===== config.mk =====
export PLATFORM = ihp-sg13g2
export DESIGN_NAME = ack_bus_rr_scheduler
export DESIGN_NICKNAME = d
export VERILOG_FILES = /design/src/rtl/ack_bus_pkg.sv /design/src/rtl/ack_rr_pick.sv /design/src/rtl/ack_bus_rr_scheduler.sv
export SDC_FILE = /design/constraint.sdc
export NUM_CORES = 1
export LEC_CHECK = 0
export BUFFER_PORTS_ARGS = -buffer_cell sg13g2_buf_2
export CORE_AREA = 18 18 81 84
export CTS_BUF_LIST = sg13g2_buf_2
export CTS_CLUSTER_DIAMETER = 120
export DETAILED_ROUTE_END_ITERATION = 10
export DIE_AREA = 0 0 99 102
export GPL_ROUTABILITY_DRIVEN = 0
export GPL_TIMING_DRIVEN = 0
export MAX_ROUTING_LAYER = Metal4
export PLACE_DENSITY = 0.47
export RECOVER_POWER = 50
export SLEW_MARGIN = 15
export SYNTH_ARGS = -nofsm -noshare
export SYNTH_HDL_FRONTEND = slang
export SYNTH_SLANG_ARGS = --single-unit

===== constraint.sdc =====
create_clock -name clk -period 0.97 [get_ports clk]
set_input_delay 0.0485 -clock clk [delete_from_list [all_inputs] [get_ports clk]]
set_output_delay 0.0485 -clock clk [all_outputs]
set_load 0.02 [all_outputs]

===== src/rtl/ack_bus_pkg.sv =====
// Shared constants, state encoding and helpers for the ACK bus round-robin scheduler.
// HOLD_MAX bounds a single grant and only matters when ACK_ARB_WATCHDOG_EN is defined.
package ack_bus_pkg;

  localparam int unsigned NUM_REQ  = 4;
  localparam int unsigned ID_W     = 2;
  localparam int unsigned HOLD_MAX = 15;

  localparam logic [ID_W-1:0] ID_MEM  = 2'd0;
  localparam logic [ID_W-1:0] ID_SHA  = 2'd1;
  localparam logic [ID_W-1:0] ID_AES  = 2'd2;
  localparam logic [ID_W-1:0] ID_CTRL = 2'd3;

  typedef enum logic [1:0] {
    StIdle    = 2'd0,
    StGrant   = 2'd1,
    StRelease = 2'd2
  } state_e;

  function automatic logic [NUM_REQ-1:0] id_onehot(input logic [ID_W-1:0] id);
    return NUM_REQ'(1) << id;
  endfunction

endpackage


===== src/rtl/ack_rr_pick.sv =====
// Rotate-priority picker: first set request bit scanning ptr, ptr+1, ... modulo 4.
module ack_rr_pick
  import ack_bus_pkg::*;
(
  input  logic [NUM_REQ-1:0] req,
  input  logic [ID_W-1:0]    ptr,
  output logic               any,
  output logic [ID_W-1:0]    pick
);

  logic [ID_W-1:0] idx;

  always_comb begin
    any  = 1'b0;
    pick = ptr;
    idx  = ptr;
    for (int i = 0; i < NUM_REQ; i++) begin
      idx = ptr + ID_W'(i);
      if (!any && req[idx]) begin
        any  = 1'b1;
        pick = idx;
      end
    end
  end

endmodule


===== src/rtl/ack_bus_rr_scheduler.sv =====
// Registered round-robin grant for the shared ACK bus with one turnaround cycle per release.
// Define ACK_ARB_WATCHDOG_EN to force-release grants held for HOLD_MAX cycles.
module ack_bus_rr_scheduler
  import ack_bus_pkg::*;
(
  input  logic               clk,
  input  logic               rst_n,
  input  logic [NUM_REQ-1:0] req,
  output logic [NUM_REQ-1:0] gnt,
  output logic [ID_W-1:0]    winner_id,
  output logic               ack_event,
  output logic               busy,
  output logic               timeout
);

  state_e          state_q;
  logic [ID_W-1:0] rr_ptr;
  logic            pick_any;
  logic [ID_W-1:0] pick_id;
  logic            owner_req;
  logic            hold_expired;

  ack_rr_pick u_pick (
    .req  (req),
    .ptr  (rr_ptr),
    .any  (pick_any),
    .pick (pick_id)
  );

  assign owner_req = req[winner_id];

`ifdef ACK_ARB_WATCHDOG_EN
  localparam int unsigned CntW = $clog2(HOLD_MAX + 1);

  logic [CntW-1:0] hold_cnt;

  // Counter sits at 0 outside GRANT, so it reads k-1 in the k-th GRANT cycle.
  assign hold_expired = (hold_cnt == CntW'(HOLD_MAX - 1));

  always_ff @(posedge clk or negedge rst_n) begin
    if (!rst_n) begin
      hold_cnt <= '0;
      timeout  <= 1'b0;
    end else begin
      timeout  <= (state_q == StGrant) && owner_req && hold_expired;
      hold_cnt <= (state_q == StGrant) ? hold_cnt + CntW'(1) : '0;
    end
  end
`else
  assign hold_expired = 1'b0;
  assign timeout      = 1'b0;
`endif

  always_ff @(posedge clk or negedge rst_n) begin
    if (!rst_n) begin
      state_q   <= StIdle;
      gnt       <= '0;
      winner_id <= '0;
      ack_event <= 1'b0;
      busy      <= 1'b0;
      rr_ptr    <= '0;
    end else begin
      ack_event <= 1'b0;
      unique case (state_q)
        StIdle: begin
          if (pick_any) begin
            gnt       <= id_onehot(pick_id);
            winner_id <= pick_id;
            ack_event <= 1'b1;
            busy      <= 1'b1;
            state_q   <= StGrant;
          end
        end
        StGrant: begin
          if (!owner_req || hold_expired) begin
            gnt     <= '0;
            rr_ptr  <= winner_id + ID_W'(1);
            state_q <= StRelease;
          end
        end
        StRelease: begin
          busy    <= 1'b0;
          state_q <= StIdle;
        end
        default: begin
          gnt     <= '0;
          busy    <= 1'b0;
          state_q <= StIdle;
        end
      endcase
    end
  end

endmodule


=== Word level (Yosys, flattened, before mapping) ===
Index checks and enable logic that the tools add are counted.

* Bits in registers: 12
* Output and inout port bits: 9
* Word-level logic and storage cells: 62
* Input bits: 6

* Mux-type cells: 27
* Bitwise gates (word level): 3
* Add/subtract/negate cells: 4
* Magnitude comparators: 5
* Reductions and logical operators: 12
* Shifts and indexed selects: 1
* Eq/ne operators: 4

{| class="wikitable"
|+ Operators by type and width
! operator !! number
|-
| 2-bit by 3-bit less-than comparator with 1-bit output (second input constant) || 5
|-
| 1-bit 2-to-1 mux || 12
|-
| 4-bit one-hot mux with 3 select lines || 1
|-
| 1-bit binary-select mux with 2-bit select || 5
|-
| 2-bit 2-to-1 mux || 5
|-
| 4-bit 2-to-1 mux || 2
|-
| 2-bit AND reduction || 4
|-
| 2-bit by 1-bit adder with 2-bit output (second input constant) || 2
|-
| 2-bit adder (second input constant) || 2
|-
| 2-bit inequality test (second input constant) || 2
|-
| 2-bit one-hot mux with 2 select lines || 1
|-
| 1-bit by 2-bit << shifter with 4-bit output (first input constant) || 1
|-
| 1-bit logical AND || 3
|-
| 1-bit logical NOT || 3
|-
| 1-bit NOT || 3
|-
| 3-bit AND reduction || 1
|-
| 2-bit by 1-bit equality test with 1-bit output (second input constant) || 1
|-
| 2-bit equality test (second input constant) || 1
|-
| 2-bit logical NOT || 1
|-
| 1-bit one-hot mux with 2 select lines || 1
|}

=== Longest topological paths before layout ===
Gate-level depths: netlist (run 1).

* Word-level depth: 15
* Depth in mapped cells: 5
* Mapped depth without buffers: 5

=== Modules after synthesis ===
Synthesis (run 1) repeated with hierarchy kept, for this count alone.

* Cells, all modules: 80
* Area, all modules: 1,259.1 sq um

{| class="wikitable"
|+ Modules (own cells, without submodules)
! module !! cells each !! sequential area each (sq um) !! area an instance (sq um) !! instances
|-
| ack_bus_rr_scheduler || 61 || 587.9 || 1,083.2 || 1
|-
| ack_rr_pick || 19 || 0.0 || 175.9 || 1
|}

=== Worst setup path after synthesis (run 1) ===
OpenSTA, ideal clock, no wires.

* Path type: register -> register
* Start point: reg winner_id[0]
* End point: reg rr_ptr[0]
* Data required time: 0.848 ns
* Cell stages (with the launch flop): 4
* Path slack: -0.004 ns
* Path buffers: 0
* Clock period less this slack: 0.974 ns
* Arrival: 0.852 ns
* Cells stage by stage: dfrbpq_1 > mux4_1 > nor3_2 > mux2_1

* Longest elaborated chain between the ends: 4

{| class="wikitable"
|+ RTL lines
! item !! RTL line !! source
|-
| start: declaration || ack_bus_rr_scheduler.sv:10 || <nowiki>output logic [ID_W-1:0] winner_id,</nowiki>
|-
| start signal: assignment || ack_bus_rr_scheduler.sv:68 || <nowiki>winner_id <= pick_id;</nowiki>
|-
| 1-bit binary-select mux with 2-bit select || ack_bus_rr_scheduler.sv:30 || <nowiki>assign owner_req = req[winner_id];</nowiki>
|-
| 1-bit 2-to-1 mux (implied by the code) || ack_bus_rr_scheduler.sv:30 ||
|-
| 1-bit NOT (no source line) || n/a ||
|-
| 2-bit AND reduction (no source line) || n/a ||
|-
| end signal: assignment || ack_bus_rr_scheduler.sv:77 || <nowiki>rr_ptr <= winner_id + ID_W'(1);</nowiki>
|-
| end: declaration || ack_bus_rr_scheduler.sv:17 || <nowiki>logic [ID_W-1:0] rr_ptr;</nowiki>
|}

Parallel ways exist; a longest one is shown, timed or not. The select of a mux whose other input is x is not followed.
A chain may end at the register's enable or synchronous reset.

=== Final worst setup path (run 1) ===
* Start point: reg rr_ptr[1]
* End point: reg gnt[3]

* Longest elaborated chain between the ends: 15

{| class="wikitable"
|+ RTL lines
! item !! RTL line !! source
|-
| parallel branches: the longest is 15 deep, another holds 2-bit by 1-bit adder with 2-bit output || n/a ||
|-
| end signal: assignment || ack_bus_rr_scheduler.sv:67 || <nowiki>gnt <= id_onehot(pick_id);</nowiki>
|-
| end: declaration || ack_bus_rr_scheduler.sv:9 || <nowiki>output logic [NUM_REQ-1:0] gnt,</nowiki>
|}

Several ways; the timed one is not identified. The select of a mux whose other input is x is not followed.

==> flow_summary_export.csv, run 1 <==
group,metric,value,unit
run_status,outcome,"finished clean",
floorplanning,die_x,99,um
floorplanning,die_area,0.0101,mm^2
final_layout,nFillCells,273,
yosys,synth_top_area_share,0.526,
routing,first_pass_iters,4,
yosys,synthSimpleGateAreaFrac,0.247,
sta,fmax,1040,MHz
worst_setup_path,critical_path_class,"flip-flop to flip-flop",
power,pwr-share-comb,0.393,
yosys,avgSynthCellArea,17.5,um^2
routing,dr_wl_metal4,76,um
global_route,grt_pass1_vias,548,
placement,hpwlAfterDp,1660,um
yosys,muxShareOfSynthArea,0.0666,
cts,clock_path_buffers,2,
flow_run,maxCapViolCount,0,
yosys,synth_compound_area_frac,0.110,
floorplanning,rows,17,
floorplanning,die-height,102,um
placement,portBuffers,13,
power,swShare,0.295,
routing,vias,516,
global_route,grt_overflow,0,
worst_setup_path,critical_path.max_fanout,3,
worst_setup_path,cp-end-kind,"flip-flop",
sta,setup_viol,0,
placement,placed_cells,79,
routing,wl_metal2,1200,um
yosys,ys_seq_area_frac,0.526,
routing,drt_wl_total,2170,um
cts,cts_hold_buf,0,
final_layout,finalNonFillerCells,94,
sta,min_period_over_period,0.995,
worst_setup_path,startpoint_type,"flip-flop",
cts,cts_buffers,3,
worst_setup_path,reg2reg_depth,6,
cts,htree_num_levels,1,
power,internal-power,0.00153,W
final_layout,area.growth.synth_to_final,26.1,%
global_route,grtUsageTotal,0.0454,
cts,cts_root_buf,"buf_2",
power,clkPwrFrac,0.083,
yosys,synth_cells,64,
sta,skew,6.72,ps
global_route,grt_max_degree,9,
yosys,syn_area,0.00112,mm^2
routing,vias_per_cell,5.49,
cts,clkSinkCount,12,
power,peakVddDrop,18.5,mV
power,p_leak,166,nW
final_layout,final_layout_size_suffix_gt1_frac,0.330,
worst_setup_path,crit_arrival,1000,ps
sta,maxSlewViolCount,0,
power,power_density,1540,mW/mm^2
yosys,synth.largest_area_cell,"dfrbpq_1",
yosys,synth_nets,70,
floorplanning,core_area,0.00401,mm^2
routing,drt_iter0_drc,45,
sta,hold_violations,0,
yosys,synth_cell_types,22,
worst_setup_path,required,1010,ps
cts,cts_tree,"done",
sta,drv_fanout,0,
final_layout,diodes,0,
yosys,synth_xor_area_frac,0.0130,
sta,rsz0062_at_grt,"true",
yosys,synth_area_leaders,"dfrbpq_1 53%, o21ai_1 6.5%, nand2b_1 4.9%",
yosys,synth_comb_area_leader,"simple AND/OR/NAND/NOR gates",
yosys,ys.warnings.count,1,
yosys,synth_ff_type,"dfrbpq_1",
routing,wl_per_cell,23.1,um
power,seqPwrFrac,0.524,
yosys,synth_seq_cells,12,
sta,tightest_slew,231,ps
final_layout,final_core_utilization,0.352,
floorplanning,pin_count,15,
cts,cts.clk_slew.worst_paths,70,ps
global_route,antenna_found_initial,0,
sta,period_minus_slack,965,ps
power,power_switching,0.000638,W
sta,slew_headroom,0.908,
floorplanning,start_util,0.279,
routing,top_layer,"Metal4",
cts,clk_latency,170,ps
routing,metal3WireLength,899,um
routing,ant_nets,0,
routing,drc,0,
global_route,grt_pass1_wl,3510,um
final_layout,final_nets,101,
worst_hold_path,hold_path.class,"input pin to asynchronous set/reset pin",
floorplanning,tapCellCount,0,
## cells in the final DEF, fill, tap and decap left out
| master | synthesis | routed |
|---|---|---|
| buf_2 | 0 | 18 |
| buf_1 | 1 | 12 |
| dfrbpq_1 | 12 | 9 |
| o21ai_1 | 8 | 8 |
| nand2b_1 | 6 | 6 |
| inv_1 | 5 | 5 |
| or2_1 | 4 | 4 |
| a21oi_1 | 4 | 3 |
| nand2_1 | 5 | 3 |
| dfrbpq_2 | 0 | 3 |
| nor3_2 | 2 | 2 |
| nor2_2 | 0 | 2 |
| mux2_1 | 2 | 2 |
| nand2_2 | 0 | 2 |
| nor2_1 | 4 | 2 |
| nor4_2 | 1 | 1 |
| nor2b_1 | 1 | 1 |
| nor3_1 | 1 | 1 |
| and3_1 | 1 | 1 |
| nor4_1 | 1 | 1 |
| and2_1 | 1 | 1 |
| a21oi_2 | 0 | 1 |
| a221oi_1 | 1 | 1 |
| mux4_1 | 1 | 1 |
| nand2b_2 | 1 | 1 |
| xnor2_1 | 1 | 1 |
| tielo | 1 | 1 |
| buf_8 | 0 | 1 |
## critical path, cell delays in order, from the launching register on
cell      delay [ps]
dfrbpq_2         220
and2_1           100
o21ai_1           70
a221oi_1         170
buf_1            120
nand2_2           70
o21ai_1           90
## metal layers
| metal | vias up | track usage |
|---|---|---|
| Metal1 | 286 | - |
| Metal2 | 215 | 0.0889 |
| Metal3 | 15 | 0.0468 |
| Metal4 | 0 | 0 |
| Metal5 | - | - |
## synthesized netlist by cell type (2+ instances only)
cell type,n
o21ai_1,8
dfrbpq_1,12
mux2_1,2
nor3_2,2
or2_1,4
nand2_1,5
inv_1,5
nor2_1,4
nand2b_1,6
a21oi_1,4
## worst paths after layout
kind	startpoint	endpoint	slack, ps
worst min register to register	gnt[3]$_DFFE_PN0P_	gnt[3]$_DFFE_PN0P_	300
min in group clk	req[2]	state_q[0]$_DFFE_PN0P_	210
worst max register to register	rr_ptr[1]$_DFFE_PN0P_	gnt[3]$_DFFE_PN0P_	5
worst max-delay path	rr_ptr[1]$_DFFE_PN0P_	gnt[3]$_DFFE_PN0P_	5
max in group asynchronous	rst_n	gnt[0]$_DFFE_PN0P_	630
worst min-delay path	rst_n	rr_ptr[0]$_DFFE_PN0P_	210
## kinds of logic after synthesis
kind of cell    count (synthesis)
other cells                     1
compound gates                 13
xor+xnor                        1
flops                          12
mux                             3
buf+inv                         6
simple gates                   28
## stage by stage
| step | hold slack, ps | cell area, um^2 | setup TNS, ps | power [W] | setup slack [ps] |
|---|---|---|---|---|---|
| 2_1_floorplan | 146 | 1120 | 0 | 0.00160 | 59.1 |
| 3_3_place_gp | 275 | 1240 | -43.9 | 0.00183 | -22.4 |
| 3_5_place_dp | 277 | 1250 | -80.0 | 0.00185 | -31.9 |
| 4_1_cts | 192 | 1360 | -1.68 | 0.00213 | -1.68 |
| 5_1_grt | 212 | 1410 | -427 | 0.00232 | -92.2 |
| 6_report | 208 | 1410 | 0 | 0.00217 | 4.63 |
## power by group through the flow
stage               Sequential (W)  Clock, W  Combinational (W)
floorplan                  0.00120         0           0.000395
global placement           0.00115         0           0.000680
detailed placement         0.00115         0           0.000694
CTS                        0.00114  0.000188           0.000796
global route               0.00116  0.000207           0.000949
finish                     0.00114  0.000179           0.000852
## cell type report
class | instances | area [um^2] | share of cell area
flip-flops and latches | 12 | 593 | 0.421
multi-input cells | 45 | 508 | 0.360
repair buffers | 26 | 230 | 0.163
clock buffers | 4 | 36.3 | 0.0257
inverters | 5 | 27.2 | 0.0193
plain buffers | 1 | 7.26 | 0.00515
tie cells | 1 | 7.26 | 0.00515
## registers in the layout (all words and copies together), names as in the netlist
name	cells
busy	1
rr_ptr	2
state_q	2
winner_id	2
gnt	4
ack_event	1
## what timing repair did
item                                    4_1_cts  5_1_grt
setup buffers                                 6        5
endpoints found under the hold margin         0        0
pin swaps                                     2        6
gates resized for setup                       2        5
endpoints found under the setup margin        6        8
(Power assumes the default switching activity.)
==> run 2, diff against run 1 <==
Settings changed: PLACE_DENSITY 0.47 to 0.5, SYNTH_HIERARCHICAL set to 1.
==> run 2 against run 1 <==
Design area up 5.0%. Largest cell class is now multi-input combinational cells. Global-route usage is 0.22 points higher. Total power down 0.75%. The run now ends with negative setup slack unresolved.
==> flow_summary_export.csv, run 2 <==
group,metric,value,unit
power,seqPwrFrac,0.537,
power,peakVddDrop,9.33,mV
sta,fmax,963,MHz
worst_setup_path,critical_path_class,"flip-flop to flip-flop",
yosys,synth_seq_cells,12,
routing,drt_iter0_drc,46,
yosys,ys_seq_area_frac,0.467,
floorplanning,die_area,0.0101,mm^2
routing,drt_wl_total,2390,um
yosys,synth_nets,86,
power,power_density,1450,mW/mm^2
cts,clock_path_buffers,2,
yosys,synth_cell_types,21,
final_layout,largest_reg_flops,4,
yosys,synth.largest_area_cell,"dfrbpq_1",
cts,htree_num_levels,1,
run_status,outcome,"finished with violations",
sta,timing.final.ws_setup,-68.3,ps
sta,drv_fanout,0,
routing,vias,615,
yosys,synth_area_leaders,"dfrbpq_1 47%, a21oi_1 6.5%, a21o_1 5.0%",
routing,wl_per_cell,22.7,um
floorplanning,rows,17,
flow_run,maxCapViolCount,0,
yosys,yosysMostFrequentCell,"dfrbpq_1",
final_layout,diodes,0,
worst_setup_path,startpoint_type,"flip-flop",
sta,min_period_over_period,1.07,
global_route,grt_pass1_wl,3830,um
cts,cts_tree,"done",
power,clkPwrFrac,0.083,
final_layout,area.growth.synth_to_final,17.6,%
final_layout,area.sequential,595,um^2
final_layout,final_core_utilization,0.369,
yosys,avgSynthCellArea,15.7,um^2
final_layout,final_nets,112,
sta,rsz0062_at_grt,"true",
final_layout,multiInputGateArea,626,um^2
final_layout,mostFrequentLayoutCells,"17 x buf_2, 9 x a21oi_1, 9 x buf_1",
cts,cts_root_buf,"buf_2",
final_layout,nFillCells,271,
floorplanning,start_util,0.314,
cts,clk_latency,160,ps
sta,maxSlewViolCount,0,
floorplanning,core_area,0.00401,mm^2
global_route,antenna_found_initial,0,
yosys,synthTopCellsByCount,"12 x dfrbpq_1, 9 x a21oi_1, 7 x nand2_1, 7 x o21ai_1, 6 x inv_1",
routing,first_pass_iters,4,
sta,slew_headroom,0.906,
global_route,grt_pass1_vias,665,
worst_setup_path,critical_path.max_fanout,5,
final_layout,final_layout_size_suffix_gt1_frac,0.257,
floorplanning,die_x,99,um
sta,setup_viol,4,
worst_hold_path,hold_path.class,"input pin to asynchronous set/reset pin",
global_route,grt_overflow,0,
run_status,violations,"negative setup slack",
power,p_leak,162,nW
cts,cts.clk_slew.worst_paths,70,ps
power,power_switching,0.000664,W
sta,hold_violations,0,
worst_setup_path,cp-end-kind,"flip-flop",
sta,period_minus_slack,1040,ps
yosys,ys.warnings.count,4,
global_route,grtUsageTotal,0.0475,
sta,skew,2.08,ps
cts,cts_buffers,3,
routing,ant_nets,0,
cts,cts_hold_buf,0,
final_layout,largest_register,"gnt",
floorplanning,pin_count,15,
cts,clkSinkCount,12,
sta,tightest_slew,235,ps
power,swShare,0.309,
worst_setup_path,cpPeakStageDelay,220,ps
sta,hold_ws,211,ps
yosys,synth_ff_type,"dfrbpq_1",
global_route,grt_max_degree,9,
placement,portBuffers,13,
routing,drc,0,
floorplanning,die-height,102,um
worst_setup_path,path_cells,"nor2b_2, o21ai_1, a221oi_1, buf_2, nand3_1, a21oi_1, a21o_1",
worst_setup_path,cp_slowest_cell,"dfrbpq_2",
worst_setup_path,required,1020,ps
final_layout,final_common_cell,"buf_2",
power,internal-power,0.00149,W
worst_setup_path,crit_arrival,1090,ps
yosys,synth_top_area_share,0.467,
worst_setup_path,worst-path-buf-inv,1,
routing,vias_per_cell,5.86,
placement,hpwlAfterDp,1810,um
floorplanning,tapCellCount,0,
yosys,synth_cells,80,
power,pwr-share-comb,0.380,
placement,dp_slack,-155,ps
yosys,syn_area,0.00126,mm^2
worst_setup_path,cp_top_family,"compound AO/OA/AOI/OAI gates",
[run 2: layer usage]
| layer | wire length (um) | GRT usage | up-vias |
|---|---|---|---|
| Metal5 | 0 | - | - |
| Metal4 | 60 | 0 | 0 |
| Metal3 | 1020 | 0.0569 | 11 |
| Metal2 | 1300 | 0.0832 | 269 |
| Metal1 | - | - | 335 |
[run 2: final cells by class]
class / instances / area share
clock buffers: 4 / 0.0245
inverters: 6 / 0.0221
repair buffers: 21 / 0.119
plain buffers: 1 / 0.00490
multi-input cells: 60 / 0.423
tie cells: 1 / 0.00490
flip-flops and latches: 12 / 0.402
[run 2: repair_timing]
action | CTS | global route
gates resized for setup | 0 | 3
endpoints found under the setup margin | 6 | 6
pin swaps | 7 | 1
setup buffers | 6 | 0
[run 2: path summary, 6_finish.rpt]
check | start | endpoint | slack, ps | cells past startpoint
max in group asynchronous | rst_n | state_q[1]$_DFFE_PN0P_ | 630 | 2
hold reg to reg | busy$_DFFE_PN0P_ | busy$_DFFE_PN0P_ | 300 | 2
min in group clk | req[3] | rr_ptr[1]$_DFFE_PN0P_ | 220 | 4
setup / recovery | rr_ptr[0]$_DFFE_PN0P_ | gnt[3]$_DFFE_PN0P_ | -70 | 7
hold / removal | rst_n | state_q[0]$_DFFE_PN0P_ | 210 | 2
setup reg to reg | rr_ptr[0]$_DFFE_PN0P_ | gnt[3]$_DFFE_PN0P_ | -70 | 7
[run 2: per-stage QoR]
step | instances | power, W | setup TNS, ps | cell area (um^2)
6_report | 105 | 0.00215 | -251 | 1480
3_3_place_gp | 93 | 0.00192 | -587 | 1380
2_1_floorplan | 80 | 0.00167 | 0 | 1260
3_5_place_dp | 95 | 0.00193 | -637 | 1400
5_1_grt | 105 | 0.00231 | -628 | 1480
4_1_cts | 105 | 0.00216 | -130 | 1480
[run 2: cell families (layout without fill, tap and decap cells)]
family | after synthesis | after routing | synth area share
simple gates | 32 | 32 | 0.246
compound gates | 25 | 25 | 0.206
flops | 12 | 12 | 0.467
buf+inv | 7 | 32 | 0.0317
mux | 3 | 3 | 0.0432
other cells | 1 | 1 | 0.00576
[run 2: power groups by stage]
stage                     registers [W]  logic, W  clock network, W
after floorplan                 0.00121  0.000458                 0
after global placement          0.00116  0.000754                 0
after detailed placement        0.00117  0.000766                 0
after CTS                       0.00115  0.000824          0.000188
after global routing            0.00119  0.000910          0.000210
final                           0.00115  0.000818          0.000179
==> run 3, diff against run 2 <==
Settings changed: PLACE_DENSITY 0.5 to 0.52.
Clock period 0.97 ns to 0.95 ns, I/O delays scaled along.
==> run 3 against run 2 <==
Largest cell class unchanged. Register-to-register slack barely moved. Highest routed layer unchanged. Design area increased by 1.8%. Global-route usage about the same. The flow still finishes with violations (negative setup slack). Sequential cell count stayed put. Clock skew is 3.4 ps higher. Total power rose by 3.7%. Non-clock buffer count is 3 higher.
==> flow_summary_export.csv, run 3 (synthesis results as in run 2) <==
group,metric,value,unit
cts,clock_path_buffers,2,
run_status,violations,"negative setup slack",
global_route,antenna_found_initial,0,
worst_setup_path,rrSetupSlack,-70,ps
routing,metal3WireLength,994,um
placement,hpwlAfterDp,1760,um
worst_setup_path,critical_path.max_fanout,5,
worst_setup_path,cpPeakStageDelay,220,ps
run_status,outcome,"finished with violations",
sta,skew,5.48,ps
floorplanning,tapCellCount,0,
routing,wl_metal2,1310,um
global_route,grt_overflow,0,
worst_setup_path,cp.depth,7,
worst_setup_path,reg2reg_to,"gnt[1]$_DFFE_PN0P_",
worst_setup_path,cp_top_family,"compound AO/OA/AOI/OAI gates",
placement,portBuffers,13,
final_layout,final_core_utilization,0.376,
power,clkPwrFrac,0.084,
floorplanning,pin_count,15,
worst_setup_path,reg2reg_depth,7,
routing,first_pass_iters,4,
flow_run,maxCapViolCount,0,
cts,cts_buffers,3,
worst_setup_path,cp_slowest_cell,"dfrbpq_2",
final_layout,diodes,0,
worst_setup_path,path_cells,"nand2b_1, o21ai_1, a221oi_1, buf_2, nand3b_1, a21oi_1, a21o_1",
cts,cts_tree,"done",
routing,vias_per_cell,5.93,
power,pwr-share-comb,0.395,
routing,ant_nets,0,
routing,dr_wl_metal4,60,um
worst_setup_path,worst-path-buf-inv,1,
routing,drc,0,
global_route,grt_pass1_wl,3800,um
power,power_density,1480,mW/mm^2
placement,placed_cells,95,
final_layout,finalNonFillerCells,108,
routing,drt_wl_total,2360,um
floorplanning,die_x,99,um
routing,wl_per_cell,21.9,um
worst_hold_path,hold_path.class,"input pin to asynchronous set/reset pin",
final_layout,area.growth.synth_to_final,19.7,%
worst_setup_path,required,1010,ps
final_layout,final_nets,115,
sta,maxSlewViolCount,0,
sta,setup_viol,4,
power,total_power,0.00223,W
floorplanning,die-height,102,um
floorplanning,core_area,0.00401,mm^2
placement,placed_cell_area,0.00140,mm^2
global_route,grt_max_degree,9,
sta,timing.final.ws_setup,-69.5,ps
worst_setup_path,startpoint_type,"flip-flop",
sta,drv_fanout,0,
floorplanning,die_area,0.0101,mm^2
worst_setup_path,critical_path_class,"flip-flop to flip-flop",
final_layout,largest_register,"gnt",
cts,cts.clk_slew.worst_paths,70,ps
worst_setup_path,crit_start,"rr_ptr[0]$_DFFE_PN0P_",
cts,clk_latency,170,ps
worst_setup_path,cp-end-kind,"flip-flop",
cts,clkSinkCount,12,
power,peakVddDrop,11.2,mV
sta,rsz0062_at_grt,"true",
worst_setup_path,cp-endpoint,"gnt[1]$_DFFE_PN0P_",
cts,cts_hold_buf,0,
worst_setup_path,r2r_start,"rr_ptr[0]$_DFFE_PN0P_",
final_layout,final_common_cell,"buf_2",
worst_setup_path,crit_arrival,1080,ps
sta,slew_headroom,0.904,
power,internal-power,0.00154,W
power,seqPwrFrac,0.520,
power,swShare,0.310,
sta,period_minus_slack,1020,ps
routing,vias,640,
floorplanning,rows,17,
sta,min_period_over_period,1.07,
sta,hold_violations,0,
sta,fmax,981,MHz
sta,tightest_slew,240,ps
power,p_leak,161,nW
cts,cts_root_buf,"buf_2",
global_route,grt_pass1_vias,613,
power,power_switching,0.000690,W
cts,htree_num_levels,1,
floorplanning,start_util,0.314,
global_route,grtUsageTotal,0.0478,
final_layout,final_area,0.00151,mm^2
final_layout,largest_reg_flops,4,
routing,drt_iter0_drc,44,
final_layout,final_layout_size_suffix_gt1_frac,0.269,
final_layout,mostFrequentLayoutCells,"18 x buf_2, 11 x buf_1, 9 x a21oi_1",
## run 3: cell count changes in the layout (fill, tap and decap cells not counted), sizes merged
cell and change:
buf +3
## run 3: per-layer routing
layer	track usage	vias to the layer above	share of wire
Metal1	-	343	-
Metal2	0.0931	283	0.55
Metal3	0.0498	14	0.42
Metal4	0	0	0.025
Metal5	-	-	0
## run 3: repair_timing
item                                    in CTS  in global routing
pin swaps                                    4                  0
cloned                                       0                  0
endpoints found under the setup margin       6                  7
gates resized for setup                      0                  4
setup buffers                                6                  3
## run 3: layout make-up
class,count,area [um^2]
clock buffers,4,36.3
tie cells,1,7.26
fillers,270,2500
flip-flops and latches,12,595
repair buffers,24,200
inverters,6,32.7
plain buffers,1,7.26
multi-input cells,60,630
## run 3: how the worst min path moves through the flow
| stage | from | endpoint | slack [ps] | cells after the start |
|---|---|---|---|---|
| 2_1_floorplan | rst_n | ack_event$_DFF_PN0_ | 140 | 0 |
| 3_3_place_gp | busy$_DFFE_PN0P_ | busy$_DFFE_PN0P_ | 280 | 2 |
| 3_5_place_dp | busy$_DFFE_PN0P_ | busy$_DFFE_PN0P_ | 280 | 2 |
| 4_1_cts | rst_n | gnt[3]$_DFFE_PN0P_ | 190 | 2 |
| 5_1_grt | rst_n | gnt[3]$_DFFE_PN0P_ | 210 | 2 |
| 6_report | rst_n | gnt[3]$_DFFE_PN0P_ | 200 | 2 |
## run 3: metrics by stage
stage	setup TNS (ps)	hold WS, ps	setup slack [ps]
2_1_floorplan	-35.7	145	-14.3
3_3_place_gp	-740	282	-178
3_5_place_dp	-788	283	-184
4_1_cts	-210	193	-52.4
5_1_grt	-559	213	-154
6_report	-232	196	-69.5
## run 3: power by group through the flow
stage | logic [W] | registers [W] | clock network, W
after global placement | 0.000774 | 0.00118 | 0
after global routing | 0.000979 | 0.00119 | 0.000219
final | 0.000881 | 0.00116 | 0.000188
after CTS | 0.000844 | 0.00117 | 0.000196
after detailed placement | 0.000782 | 0.00119 | 0
after floorplan | 0.000468 | 0.00124 | 0
